`src/rtl/fifo_sync.sv`:
```
// rtl/fifo_sync.sv - single-clock FIFO with thresholds, FWFT/registered read and sticky error flags
module fifo_sync #(
   parameter int WIDTH     = 27,
   parameter int DEPTH     = 16,
   parameter int AF_THRESH = DEPTH - 2,
   parameter int AE_THRESH = 2,
   parameter bit FWFT      = 1'b1
) (
   input  logic                         clk,
   input  logic                         rst,
   input  logic [WIDTH-1:0]             data_in,
   input  logic                         write_valid,
   input  logic                         read_valid,
   output logic [WIDTH-1:0]             data_out,
   output logic                         data_out_valid,
   output logic                         full,
   output logic                         empty,
   output logic                         almost_full,
   output logic                         almost_empty,
   output logic [$clog2(DEPTH+1)-1:0]   count,
   output logic                         overflow,
   output logic                         underflow
);

   localparam int AW = $clog2(DEPTH);
   localparam int CW = $clog2(DEPTH + 1);
   localparam logic [CW-1:0] DEPTH_C = CW'(DEPTH);
   localparam logic [CW-1:0] AF_C    = CW'(AF_THRESH);
   localparam logic [CW-1:0] AE_C    = CW'(AE_THRESH);

   logic [WIDTH-1:0] mem [DEPTH];
   logic [AW-1:0]    wp_q, rp_q;
   logic [CW-1:0]    count_q, count_d;
   logic             full_q, empty_q, afull_q, aempty_q;
   logic             overflow_q, underflow_q;
   logic             wr_ok, rd_ok;

   // A pop frees a slot in the same edge, so a write into a full FIFO is accepted alongside it.
   assign rd_ok = read_valid & ~empty_q;
   assign wr_ok = write_valid & (~full_q | rd_ok);

   always_comb begin
      count_d = count_q;
      if (wr_ok && !rd_ok) begin
         count_d = count_q + CW'(1);
      end else if (!wr_ok && rd_ok) begin
         count_d = count_q - CW'(1);
      end
   end

   always_ff @(posedge clk) begin
      if (!rst) begin
         wp_q        <= '0;
         rp_q        <= '0;
         count_q     <= '0;
         full_q      <= 1'b0;
         empty_q     <= 1'b1;
         afull_q     <= 1'b0;
         aempty_q    <= 1'b1;
         overflow_q  <= 1'b0;
         underflow_q <= 1'b0;
      end else begin
         if (wr_ok) wp_q <= wp_q + AW'(1);
         if (rd_ok) rp_q <= rp_q + AW'(1);
         count_q  <= count_d;
         full_q   <= (count_d == DEPTH_C);
         empty_q  <= (count_d == '0);
         afull_q  <= (count_d >= AF_C);
         aempty_q <= (count_d <= AE_C);
         if (write_valid && full_q && !rd_ok) overflow_q  <= 1'b1;
         if (read_valid && empty_q)           underflow_q <= 1'b1;
      end
   end

   always_ff @(posedge clk) begin
      if (rst && wr_ok) mem[wp_q] <= data_in;
   end

   generate
      if (FWFT) begin : g_fwft
         // Remembers the last word shown so data_out holds steady once the FIFO drains.
         logic [WIDTH-1:0] hold_q;
         always_ff @(posedge clk) begin
            if (!rst) begin
               hold_q <= '0;
            end else if (rd_ok) begin
               hold_q <= mem[rp_q];
            end
         end
         assign data_out       = empty_q ? hold_q : mem[rp_q];
         assign data_out_valid = ~empty_q;
      end else begin : g_reg
         logic [WIDTH-1:0] dout_q;
         logic             dvalid_q;
         always_ff @(posedge clk) begin
            if (!rst) begin
               dout_q   <= '0;
               dvalid_q <= 1'b0;
            end else begin
               dvalid_q <= rd_ok;
               if (rd_ok) dout_q <= mem[rp_q];
            end
         end
         assign data_out       = dout_q;
         assign data_out_valid = dvalid_q;
      end
   endgenerate

   assign full         = full_q;
   assign empty        = empty_q;
   assign almost_full  = afull_q;
   assign almost_empty = aempty_q;
   assign count        = count_q;
   assign overflow     = overflow_q;
   assign underflow    = underflow_q;

endmodule
```
`config.mk`:
```
export PLATFORM = asap7
export DESIGN_NAME = fifo_sync
export DESIGN_NICKNAME = d
export VERILOG_FILES = /design/src/rtl/fifo_sync.sv
export SDC_FILE = /design/constraint.sdc
export NUM_CORES = 1
export LEC_CHECK = 0
export BUFFER_PORTS_ARGS = -buffer_cell BUFx4_ASAP7_75t_R
export CAP_MARGIN = 25
export CELL_PAD_IN_SITES_DETAIL_PLACEMENT = 1
export CELL_PAD_IN_SITES_GLOBAL_PLACEMENT = 2
export CORE_MARGIN = 2
export CORE_UTILIZATION = 45
export CORNER = BC
export DETAILED_ROUTE_END_ITERATION = 8
export GPL_TIMING_DRIVEN = 1
export HOLD_SLACK_MARGIN = 3.0
export PLACE_DENSITY_LB_ADDON = 0.1
export SLEW_MARGIN = 15
export SYNTH_ARGS = -nofsm -noshare
export SYNTH_HDL_FRONTEND = slang
export SYNTH_SLANG_ARGS = --single-unit
```
`constraint.sdc`:
```
# times in ps, capacitances in fF
create_clock -name clk -period 468 [get_ports clk]
set_clock_uncertainty 10 [all_clocks]
set_input_delay 0 -clock clk [delete_from_list [all_inputs] [get_ports clk]]
set_output_delay 0 -clock clk [all_outputs]
set_load 5 [all_outputs]
```
# --- Yosys cells after proc, flatten, opt, wreduce, memory -nomap -nowiden ---
# Memories as Yosys holds them, arrays and structs flattened. A register that Yosys moved wholly into a read port is not among the register bits.
# Index checks and enable logic that the tools add are counted.
totals:
  ff_bits: 46
  mem_bits_rw: 432
  in_bits: 31
  output_inout_bits: 39
  elab_cells: 39
  memories: 1
mem_list:
  columns: ["name", "depth", "word_bits", "rd", "rd_clocked_by_memory_dff", "write_ports", "line_no", "text"]
  rows:
  - ["mem", 16, 27, 1, 1, 1, "31", "logic [WIDTH-1:0] mem [DEPTH];"]
op_classes:
  add_sub_neg: 4
  n_lt_le_gt_ge: 2
  eq_ne: 1
  n_mux: 7
  bitwise_logic: 5
  n_reduce_logical: 9
op_table:
  columns: ["cell", "n"]
  rows:
  - ["two-way mux 27 bit", 1]
  - ["two-way mux 5 bit", 2]
  - ["adder 4 x 1 -> 4 bit (second input constant)", 2]
  - ["two-way mux 4 bit", 2]
  - ["logical AND 1 bit", 6]
  - ["adder 5 x 1 -> 5 bit (second input constant)", 1]
  - ["== test 5 bit (second input constant)", 1]
  - ["greater-or-equal comparator 5 x 4 -> 1 bit (second input constant)", 1]
  - ["less-or-equal comparator 5 x 2 -> 1 bit (second input constant)", 1]
  - ["zero test 5 bit", 1]
  - ["subtractor 5 x 1 -> 5 bit (second input constant)", 1]
  - ["AND 1 bit", 2]
  - ["zero test 1 bit", 2]
  - ["two-way mux 1 bit", 2]
  - ["inverter 1 bit", 2]
  - ["bitwise OR 1 bit", 1]

# --- Longest topological paths before layout ---
# Gate-level depths: netlist (run 1).
logic_depth:
  depth_word: 9
  ltp_mapped: 8
  mapped_depth_nobuf: 5

# --- Worst setup path before layout (run 1) ---
# Ideal clock, no wire load.
synth_timing:
  kind: "reg-to-reg"
  start: "reg empty_q, in the netlist empty"
  end: "mem mem[8][23]"
  setup_ps: 15.1
  t_arrival_ps: 203.4
  t_required_ps: 442.9
  setup_slack_ps: 239.5
  stages_incl_launch_ff: 7
  n_path_buf: 1
  period_less_slack_ps: 228.5
  cell_sequence: "DFFHQNx1 AO21x2 AND5x1 NAND3x1 BUFx2 NAND2x1 OA21x2"
synth_between:
  elab_chain_cells: 7
synth_rtl:
  columns: ["item", "line_no", "text"]
  rows:
  - ["start, declared", "34", "logic full_q, empty_q, afull_q, aempty_q;"]
  - ["start signal, assigned", "67", "empty_q <= (count_d == '0);"]
  - ["inverter 1 bit", "39", "assign rd_ok = read_valid & ~empty_q;"]
  - ["AND 1 bit", "39", null]
  - ["bitwise OR 1 bit", "40", "assign wr_ok = write_valid & (~full_q | rd_ok);"]
  - ["AND 1 bit", "40", null]
  - ["logical AND 1 bit", "76", "if (rst && wr_ok) mem[wp_q] <= data_in;"]
  - ["two-way mux 1 bit", "76", null]
  - ["two-way mux 1 bit (implied by the code)", "76", null]
  - ["end, declared", "31", null]
# No other way between the ends.

==> results.txt, run 1 <==
Gr ovfl total: 0
Final standard cell area without fillers: 347 µm²
Top FF cell, synth: DFFHQNx1_ASAP7_75t_R
Number of H-tree levels: 1
Hold Crit Class: primary input to register
Final weighted congestion in routability-driven placement: 0.539
Relative contribution of the clock network to total power: 30.2%
Total of warnings raised by yosys: 1
Count of final hold-check violations: 0
Async set-or-reset flop fraction in the synthesized netlist: 0%
Sequential Power Share: 47.3%
Number of resized instances in the post-cts repair step: 0
Slack of the critical path: 29.6 ps
Net switching component of the power: 1.14 mW
Num ports: 70
Fraction of the yosys area taken by sequential cells: 43.6%
Fraction of final layout cells with drive strength greater than 1: 30.3%
VDD IR-drop max: 0.00499 V
Commonest cells after routing, fill and taps aside: 480 x DFFHQNx1_ASAP7_75t_R, 414 x AO21x1_ASAP7_75t_R, 355 x NOR2x1_ASAP7_75t_R, 303 x NAND2x1_ASAP7_75t_R, 262 x INVx1_ASAP7_75t_R
Maximum number of pins on one net before global-route repair: 75
Total clock sinks: 482
Result of the run: finished, final reports clean
Average cell area after synthesis: 0.128 µm²
Reg2Reg Depth: 5
Number of buffers created by CTS: 27
Total die area: 947 µm²
Die Height: 30.8 µm
Clock tree buffer depth: 3
Setup repair after global routing missed its margin: no
Worst-path maximum fanout: 74
Internal power consumption: 3.05 mW
Relative slew slack: 33.3%
Critical R2R Capture: g_fwft.hold_q[22]
Number of instances in the synthesized netlist: 2,522
Classification of the worst setup path: register to primary output
Length of the first detailed-routing pass in iterations: 4
Violation count after the first detailed-route iteration: 515
Critical Path Sink Type: primary output
Post-CTS setup repair buffer count: 0
Library cells used by synthesis: 36
Antenna Violating Nets Remaining: 0
Final HPWL from detailed placement: 4.50 mm
Initial core utilization: 45.7%
Synthesized Nets: 2,553
Total standard cell area after synthesis: 323 µm²
Transition time at the pin with the least slew margin: 213 ps
Worst hold path endpoint: mem[0][23]
Count of hold-fix buffers inserted at cts: 183
Aggregate negative setup slack: 0 ps
Max-cap check violation count: 0
CTS clock-pin slew for the worst setup and hold paths: 17 ps
Cell count of the worst hold path: 6
Yosys top cell area share: 43.6%
Total core area: 706 µm²
Power density over the cells: 12,100 mW/mm²
Aggregate routed wire length: 7.94 mm
Clock Root Buffer: BUFx8_ASAP7_75t_R
Final Critical Period: 438 ps
Worst slack at placement: 144 ps
Crit share post-route: 93.7%
Nets: 2,656
Cell taking the most area after synthesis: DFFHQNx1_ASAP7_75t_R
Number of vias per cell: 7.69
Routed length per instance: 2.75 µm
Total setup violations reported at the end of the flow: 0
Most common library cell in the layout ignoring fill and taps: DFFHQNx1_ASAP7_75t_R
Launch point of the worst hold path: data_in[23]
Ranking of synthesized cells by area: DFFHQNx1_ASAP7_75t_R 44%, AO21x1_ASAP7_75t_R 11%, NOR2x1_ASAP7_75t_R 9.6%, OA211x2_ASAP7_75t_R 8.8%, NAND2x1_ASAP7_75t_R 8.2%
Worst setup slack for register-to-register paths: 115 ps
Final slew viol count: 0
Post-synthesis sequential element count: 482
Area growth, synth to finish: 7.62%
Category of the worst setup path launch point: register
Number of diodes: 0
Number of buffers added on ports: 69
Via count: 22.2k
Die width: 30.8 µm
Total routing resource utilization after global routing: 9.83%
Switching power share of the total: 27.2%
TritonCTS clock tree: done
Vias in the first global route: 20.5k
DRC violations left: 0
Placement row count: 98
Data arrival, critical path: 428 ps
Clock network latency to the later pin of the worst-skew pair: 76 ps
Proportion of power drawn by combinational gates: 22.5%
Wire length of the first global-routing pass: 11.8 mm
Area of placed instances: 322 µm²
Leakage power figure: 230 nW
Achievable Freq: 2280 MHz
Required @ worst endpoint: 458 ps
-- critical path, cell delays in order, from the launching register on --
cell	delay, ps
DFFHQNx2_ASAP7_75t_R	84
BUFx3_ASAP7_75t_R	45
OA211x2_ASAP7_75t_R	69
OA33x2_ASAP7_75t_R	34
AO21x1_ASAP7_75t_R	17
OA21x2_ASAP7_75t_R	14
BUFx4_ASAP7_75t_R	23
-- power by group through the flow --
stage          Sequential (mW)  Combinational [mW]  Clock [mW]
2_1_floorplan             2.02               0.799           0
3_3_place_gp              2.04               0.899           0
3_5_place_dp              2.04               0.904           0
4_1_cts                   1.99               0.948        1.28
5_1_grt                   1.99               0.988        1.32
6_report                  1.99               0.945        1.27
-- metal layers --
| layer | share of wire (%) | track usage (%) | wire [µm] |
|---|---|---|---|
| M5 | 1.7 | 1.11 | 137 |
| M4 | 5.0 | 1.37 | 400 |
| M3 | 50 | 21.3 | 4010 |
| M6 | 0 | 0 | 0 |
| M7 | 0 | 0 | 0 |
| M2 | 43 | 23.6 | 3390 |
-- cells by family (layout without fill, tap and decap cells) --
family,Yosys count,in the layout,synth area share [%]
AO/OA/AOI/OAI,833,833,26.4
buffers and inverters,486,608,10.1
XOR/XNOR,9,9,0.447
AND/OR/NAND/NOR,712,712,19.5
flip-flops,482,482,43.6
-- synth_stat cells (2+ instances only) --
cell and instances:
DFFHQNx1_ASAP7_75t_R 482, AO21x1_ASAP7_75t_R 414, NOR2x1_ASAP7_75t_R 355, NAND2x1_ASAP7_75t_R 304, INVx1_ASAP7_75t_R 262, OA211x2_ASAP7_75t_R 244, BUFx2_ASAP7_75t_R 150, OA21x2_ASAP7_75t_R 112
OA33x2_ASAP7_75t_R 54, BUFx6f_ASAP7_75t_R 34, BUFx3_ASAP7_75t_R 24, AND3x1_ASAP7_75t_R 15, AND2x2_ASAP7_75t_R 13, BUFx12f_ASAP7_75t_R 8, XNOR2x2_ASAP7_75t_R 8, BUFx4f_ASAP7_75t_R 7
AND5x1_ASAP7_75t_R 5, AND4x1_ASAP7_75t_R 4, OR3x1_ASAP7_75t_R 4, OR2x2_ASAP7_75t_R 3, OR4x1_ASAP7_75t_R 3, AOI21x1_ASAP7_75t_R 2, NAND3x1_ASAP7_75t_R 2
-- final cells by class --
class                   count  area, µm²
clock inverters             6      0.510
fillers                  4641        359
well taps                 246       7.17
repair buffers            297       25.7
flip-flops and latches    482        141
multi-input cells        1554        150
clock buffers              42       11.4
inverters                 263       11.5
-- state kept, by name, summed over array words and instances, names as in the netlist, named ones only --
name,cells
wp_q,4
underflow,1
almost_full,1
rp_q,4
g_fwft.hold_q,27
count,5
mem,432
almost_empty,1
empty,1
overflow,1
full,1
-- worst max path at each step --
stage / from / endpoint / slack (ps)
finish: register / data_out[22] / 30
global route: register / data_out[21] / 22
CTS: register / data_out[17] / 58
detailed placement: register / g_fwft.hold_q[20] / 144
global placement: register / data_out[22] / 144
floorplan: empty / mem[8][23] / 240
-- per-stage QoR --
step / hold WS, ps / std cells / utilization (%) / power (mW)
global route: 3.27 / 2890 / 49.2 / 4.30
global placement: 22.7 / 2655 / 45.5 / 2.94
floorplan: -6.42 / 2522 / - / 2.82
finish: 5.79 / 2890 / 49.2 / 4.20
CTS: 3.52 / 2888 / 49.1 / 4.22
detailed placement: 23.1 / 2657 / 45.6 / 2.94
No activity file was read; power rests on OpenSTA's default activity.
==> run 2, diff against run 1 <==
--- a/config.mk
+++ b/config.mk
@@ -15,6 +15,7 @@
 export DETAILED_ROUTE_END_ITERATION = 8
 export GPL_TIMING_DRIVEN = 1
 export HOLD_SLACK_MARGIN = 3.0
+export MAX_ROUTING_LAYER = M5
 export PLACE_DENSITY_LB_ADDON = 0.1
 export SLEW_MARGIN = 15
 export SYNTH_ARGS = -nofsm -noshare
==> results.txt, run 2 (synthesized netlist as in run 1, its figures left out) <==
Classification of the worst setup path: register to primary output
Aggregate negative setup slack: 0 ps (unchanged)
Result of the run: finished, final reports clean
Number of resized instances in the post-cts repair step: 0 (unchanged)
Flip-flop count of the largest register, all copies and words added: 432 (unchanged)
Total core area: 706 µm² (unchanged)
Smallest hold slack: 8.24 ps (+2.45 ps)
Num ports: 70 (unchanged)
Via count: 22.0k (-0.88%)
Number of vias per cell: 7.65 (-0.50%)
TritonCTS clock tree: done
Max-cap check violation count: 0 (unchanged)
Worst-path maximum fanout: 95 (+28%)
Required @ worst endpoint: 458 ps (about the same)
Clock tree buffer depth: 3 (unchanged)
Maximum number of pins on one net before global-route repair: 109 (+45%)
Register containing the most flip-flops in the final layout: mem
Total routing resource utilization after global routing: 12.4% (+2.6 points)
Count of final hold-check violations: 0 (unchanged)
Number of buffers created by CTS: 27 (unchanged)
Die Height: 30.8 µm (unchanged)
Total die area: 947 µm² (unchanged)
Most common library cell in the layout ignoring fill and taps: DFFHQNx1_ASAP7_75t_R
VDD IR-drop max: 0.00559 V (+12%)
Gr ovfl total: 0 (unchanged)
Wire length of the first global-routing pass: 11.5 mm (-2.6%)
Transition time at the pin with the least slew margin: 258 ps (+45.1 ps)
Setup repair after global routing missed its margin: no
Fraction of final layout cells with drive strength greater than 1: 30.0% (-0.29 points)
Clock network latency to the later pin of the worst-skew pair: 74 ps (-2 ps)
Hold Crit Class: primary input to register
Nets: 2,647 (-0.34%)
Placement row count: 98 (unchanged)
Power density over the cells: 11,900 mW/mm² (-1.3%)
Final weighted congestion in routability-driven placement: 0.573 (+6.3%)
Cell count of the worst hold path: 7 (+1)
Achievable Freq: 2440 MHz (+7.0%)
Critical Path Sink Type: primary output
Aggregate routed wire length: 7.71 mm (-2.8%)
Commonest cells after routing, fill and taps aside: 480 x DFFHQNx1_ASAP7_75t_R, 414 x AO21x1_ASAP7_75t_R, 355 x NOR2x1_ASAP7_75t_R, 303 x NAND2x1_ASAP7_75t_R, 262 x INVx1_ASAP7_75t_R
Antenna Violating Nets Remaining: 0 (unchanged)
Final Critical Period: 410 ps (-28.6 ps)
DRC violations left: 0 (unchanged)
Number of buffers added on ports: 69 (unchanged)
CTS clock-pin slew for the worst setup and hold paths: 22 ps (+5 ps)
Crit share post-route: 87.6% (-6.1 points)
Violation count after the first detailed-route iteration: 564 (+9.5%)
Data arrival, critical path: 400 ps (-29 ps)
Relative slew slack: 19.2% (-14 points)
Routed length per instance: 2.68 µm (-2.5%)
Total clock sinks: 482 (unchanged)
Leakage power figure: 229 nW (-0.69%)
Final slew viol count: 0 (unchanged)
Final HPWL from detailed placement: 4.41 mm (-1.9%)
Number of diodes: 0 (unchanged)
Area growth, synth to finish: 7.25%
Worst setup slack for register-to-register paths: 140 ps (+25 ps)
Final cell utilization of the core: 49.0% (-0.17 points)
Reg2Reg Depth: 5 (unchanged)
Final cell count without fillers: 2,879 (-0.38%)
Category of the worst setup path launch point: register
Total setup violations reported at the end of the flow: 0 (unchanged)
Number of H-tree levels: 1 (unchanged)
Initial core utilization: 45.7% (unchanged)
Number of cells after detailed placement: 2,652 (-0.19%)
Clock Root Buffer: BUFx8_ASAP7_75t_R
Length of the first detailed-routing pass in iterations: 4 (unchanged)
Die width: 30.8 µm (unchanged)
Vias in the first global route: 20.7k (+0.63%)
[run 2: area by class of cell]
class                   count  area, µm²
well taps                 246       7.17
multi-input cells        1554        150
clock buffers              39       10.5
clock inverters             7       1.06
inverters                 263       11.5
flip-flops and latches    482        141
fillers                  4594        360
repair buffers            288       24.9
[run 2: worst max-delay path, cell delays in order (launching register included)]
cell and delay, ps:
DFFHQNx3_ASAP7_75t_R 67, BUFx6f_ASAP7_75t_R 29, OA211x2_ASAP7_75t_R 61, OA33x2_ASAP7_75t_R 32, AO21x1_ASAP7_75t_R 17, OA21x2_ASAP7_75t_R 13
BUFx4_ASAP7_75t_R 22
[run 2: final timing paths]
kind	startpoint	end
worst max-delay path	register	data_out[17]
worst min-delay path	data_in[18]	mem[4][18]
worst max register to register	register	g_fwft.hold_q[17]
worst min register to register	overflow	overflow
[run 2: per-layer routing]
| layer | routed length [µm] | part of all wire (%) | vias to the layer above | track usage [%] |
|---|---|---|---|---|
| M7 | 0 | 0 | - | - |
| M4 | 404 | 5.2 | 88 | 1.23 |
| M2 | 3330 | 43 | 12600 | 22.8 |
| M1 | - | - | 8582 | - |
| M5 | 121 | 1.6 | 0 | 1.14 |
| M3 | 3860 | 50 | 744 | 20.7 |
| M6 | 0 | 0 | 0 | - |
[run 2: report_power, final]
part	internal (mW)	switching [mW]
Sequential	1.85	0.134
Combinational	0.509	0.433
Clock	0.639	0.570
[run 2: repair_timing]
item / 4_1_cts / 5_1_grt
endpoints found under the hold margin: 482 / 0
setup buffers: 0 / 0
setup endpoints to repair: 0 / 0
hold buffers: 179 / 0
[run 2: metrics by stage]
step / total power [mW] / setup slack [ps] / instance area (µm²)
after floorplan: 2.82 / 240 / 323
after global placement: 2.93 / 170 / 321
after detailed placement: 2.94 / 165 / 321
after CTS: 4.15 / 100 / 346
after global routing: 4.24 / 60.5 / 346
final: 4.13 / 58.2 / 346
==> run 3, diff against run 2 <==
--- a/config.mk
+++ b/config.mk
@@ -9,6 +9,7 @@
 export CAP_MARGIN = 25
 export CELL_PAD_IN_SITES_DETAIL_PLACEMENT = 1
 export CELL_PAD_IN_SITES_GLOBAL_PLACEMENT = 2
+export CORE_ASPECT_RATIO = 2
 export CORE_MARGIN = 2
 export CORE_UTILIZATION = 45
 export CORNER = BC
==> results.txt, run 3 (synthesized netlist as in run 1, its figures left out) <==
Result of the run: finished, final reports clean
Sequence of cells on the critical path: INVx4 -> BUFx6f -> OA211x2 -> OA33x2 -> AO21x1 -> OA21x2 -> BUFx4
Gr ovfl total: 0 (unchanged)
Wire length on M2: 3.08 mm (-7.4%)
Area of placed instances: 323 µm² (+0.55%)
Classification of the worst setup path: register to primary output
Antenna Violating Nets Remaining: 0 (unchanged)
Number of vias per cell: 7.56 (-1.2%)
Achievable Freq: 2410 MHz (-1.2%)
Final weighted congestion in routability-driven placement: 0.613 (+6.9%)
Hold Crit Class: primary input to register
Power density over the cells: 11,600 mW/mm² (-2.6%)
Length of the first detailed-routing pass in iterations: 4 (unchanged)
Critical Path Sink Type: primary output
Post-CTS setup repair buffer count: 0 (unchanged)
Flip-flop count of the largest register, all copies and words added: 432 (unchanged)
Max-cap check violation count: 0 (unchanged)
Final Critical Period: 415 ps (+4.87 ps)
Clock network latency to the later pin of the worst-skew pair: 75 ps (about the same)
Final standard cell area without fillers: 345 µm² (-0.32%)
Data arrival, critical path: 405 ps (+5 ps)
Routed length per instance: 2.83 µm (+5.8%)
Total routing resource utilization after global routing: 13.1% (+0.69 points)
Commonest cells after routing, fill and taps aside: 480 x DFFHQNx1_ASAP7_75t_R, 414 x AO21x1_ASAP7_75t_R, 355 x NOR2x1_ASAP7_75t_R, 303 x NAND2x1_ASAP7_75t_R, 262 x INVx1_ASAP7_75t_R
Number of buffers created by CTS: 23 (-15%)
Number of resized instances in the post-cts repair step: 0 (unchanged)
Reg2Reg Depth: 6 (+1)
Register containing the most flip-flops in the final layout: mem
Count of final hold-check violations: 0 (unchanged)
Die width: 22.9 µm (-25%)
TritonCTS clock tree: done
Vias in the first global route: 20.9k (+1.2%)
Count of hold-fix buffers inserted at cts: 171 (-4.5%)
Area growth, synth to finish: 6.92%
Nets: 2,644 (-0.11%)
Cell count of the worst hold path: 6 (-1)
Relative slew slack: 30.1% (+11 points)
Total die area: 960 µm² (+1.4%)
M3 wire len: 4.60 mm (+19%)
Wire length of the first global-routing pass: 12.2 mm (+5.8%)
Die Height: 41.9 µm (+36%)
Aggregate routed wire length: 8.24 mm (+6.8%)
Final slew viol count: 0 (unchanged)
Transition time at the pin with the least slew margin: 224 ps (-34.8 ps)
Fraction of final layout cells with drive strength greater than 1: 29.8% (-0.16 points)
VDD IR-drop max: 0.00389 V (-30%)
M4 routed WL: 420 µm (+4.0%)
Num ports: 70 (unchanged)
Highest-delay cell along the critical path: DFFHQNx2_ASAP7_75t_R
Number of diodes: 0 (unchanged)
Total core area: 707 µm² (+0.20%)
Number of buffers added on ports: 69 (unchanged)
Violation count after the first detailed-route iteration: 496 (-12%)
Final HPWL from detailed placement: 5.06 mm (+15%)
Aggregate negative setup slack: 0 ps (unchanged)
Total clock sinks: 482 (unchanged)
Setup repair after global routing missed its margin: no
Clock Root Buffer: BUFx8_ASAP7_75t_R
Maximum number of pins on one net before global-route repair: 76 (-30%)
Initial core utilization: 45.6% (-0.093 points)
Crit share post-route: 88.6% (+1.0 points)
DRC violations left: 0 (unchanged)
Worst-path maximum fanout: 75 (-21%)
Via count: 22.0k (-0.27%)
Total setup violations reported at the end of the flow: 0 (unchanged)
Top routing layer in use: M5
CTS clock-pin slew for the worst setup and hold paths: 14 ps (-7 ps)
Clock tree buffer depth: 3 (unchanged)
Placement row count: 139 (+42%)
Required @ worst endpoint: 458 ps (about the same)
Category of the worst setup path launch point: register
Leakage power figure: 227 nW (-0.59%)
Number of H-tree levels: 1 (unchanged)
Most common library cell in the layout ignoring fill and taps: DFFHQNx1_ASAP7_75t_R
Crit-path max cell delay: 72 ps (+5 ps)
run 3: cell count changes in the layout (fill, tap and decap cells not counted), sizes merged:
cell and change:
BUF -2, INV -2, CKINVDC -2
run 3: final cells by class:
type,count,area [µm²]
flip-flops and latches,482,141
clock inverters,3,0.219
fillers,4653,362
inverters,263,11.5
repair buffers,289,25.4
clock buffers,36,8.75
well taps,278,8.11
multi-input cells,1554,150
run 3: worst max-delay path: cells and delay by family (launching register included):
family | cells | cell delay [ps]
DFF | 1 | 72
buffers and inverters | 3 | 98
AOI/OAI and AO/OA | 4 | 103
run 3: per-stage QoR:
step                      hold slack [ps]  setup WS (ps)  total power, mW  util, %  std cells
after floorplan                     -6.42            240             2.82        -       2522
after global placement               22.5            151             2.97     45.6       2692
after detailed placement             22.6            151             2.97     45.6       2692
after CTS                            3.03           69.4             4.03     48.7       2902
after global routing                 4.16           39.4             4.11     48.8       2905
final                                6.79           53.3             4.01     48.8       2905
run 3: where the power goes:
part	switching [mW]	total (mW)	leakage [nW]	internal [mW]
Combinational	0.449	0.970	154	0.521
Clock	0.536	1.06	8.65	0.519
Sequential	0.143	1.99	64.9	1.84
run 3: worst paths after layout:
path,slack (ps),to,start
max,53,data_out[18],register
min,7,mem[15][8],data_in[8]
max reg2reg,136,g_fwft.hold_q[22],register
min reg2reg,37,mem[8][23],mem[8][23]
run 3: layer usage:
metal	track usage, %	up-vias
M6	-	0
M5	1.46	0
M1	-	8573
M7	-	-
M2	20.8	12600
M4	1.22	80
M3	24.3	730
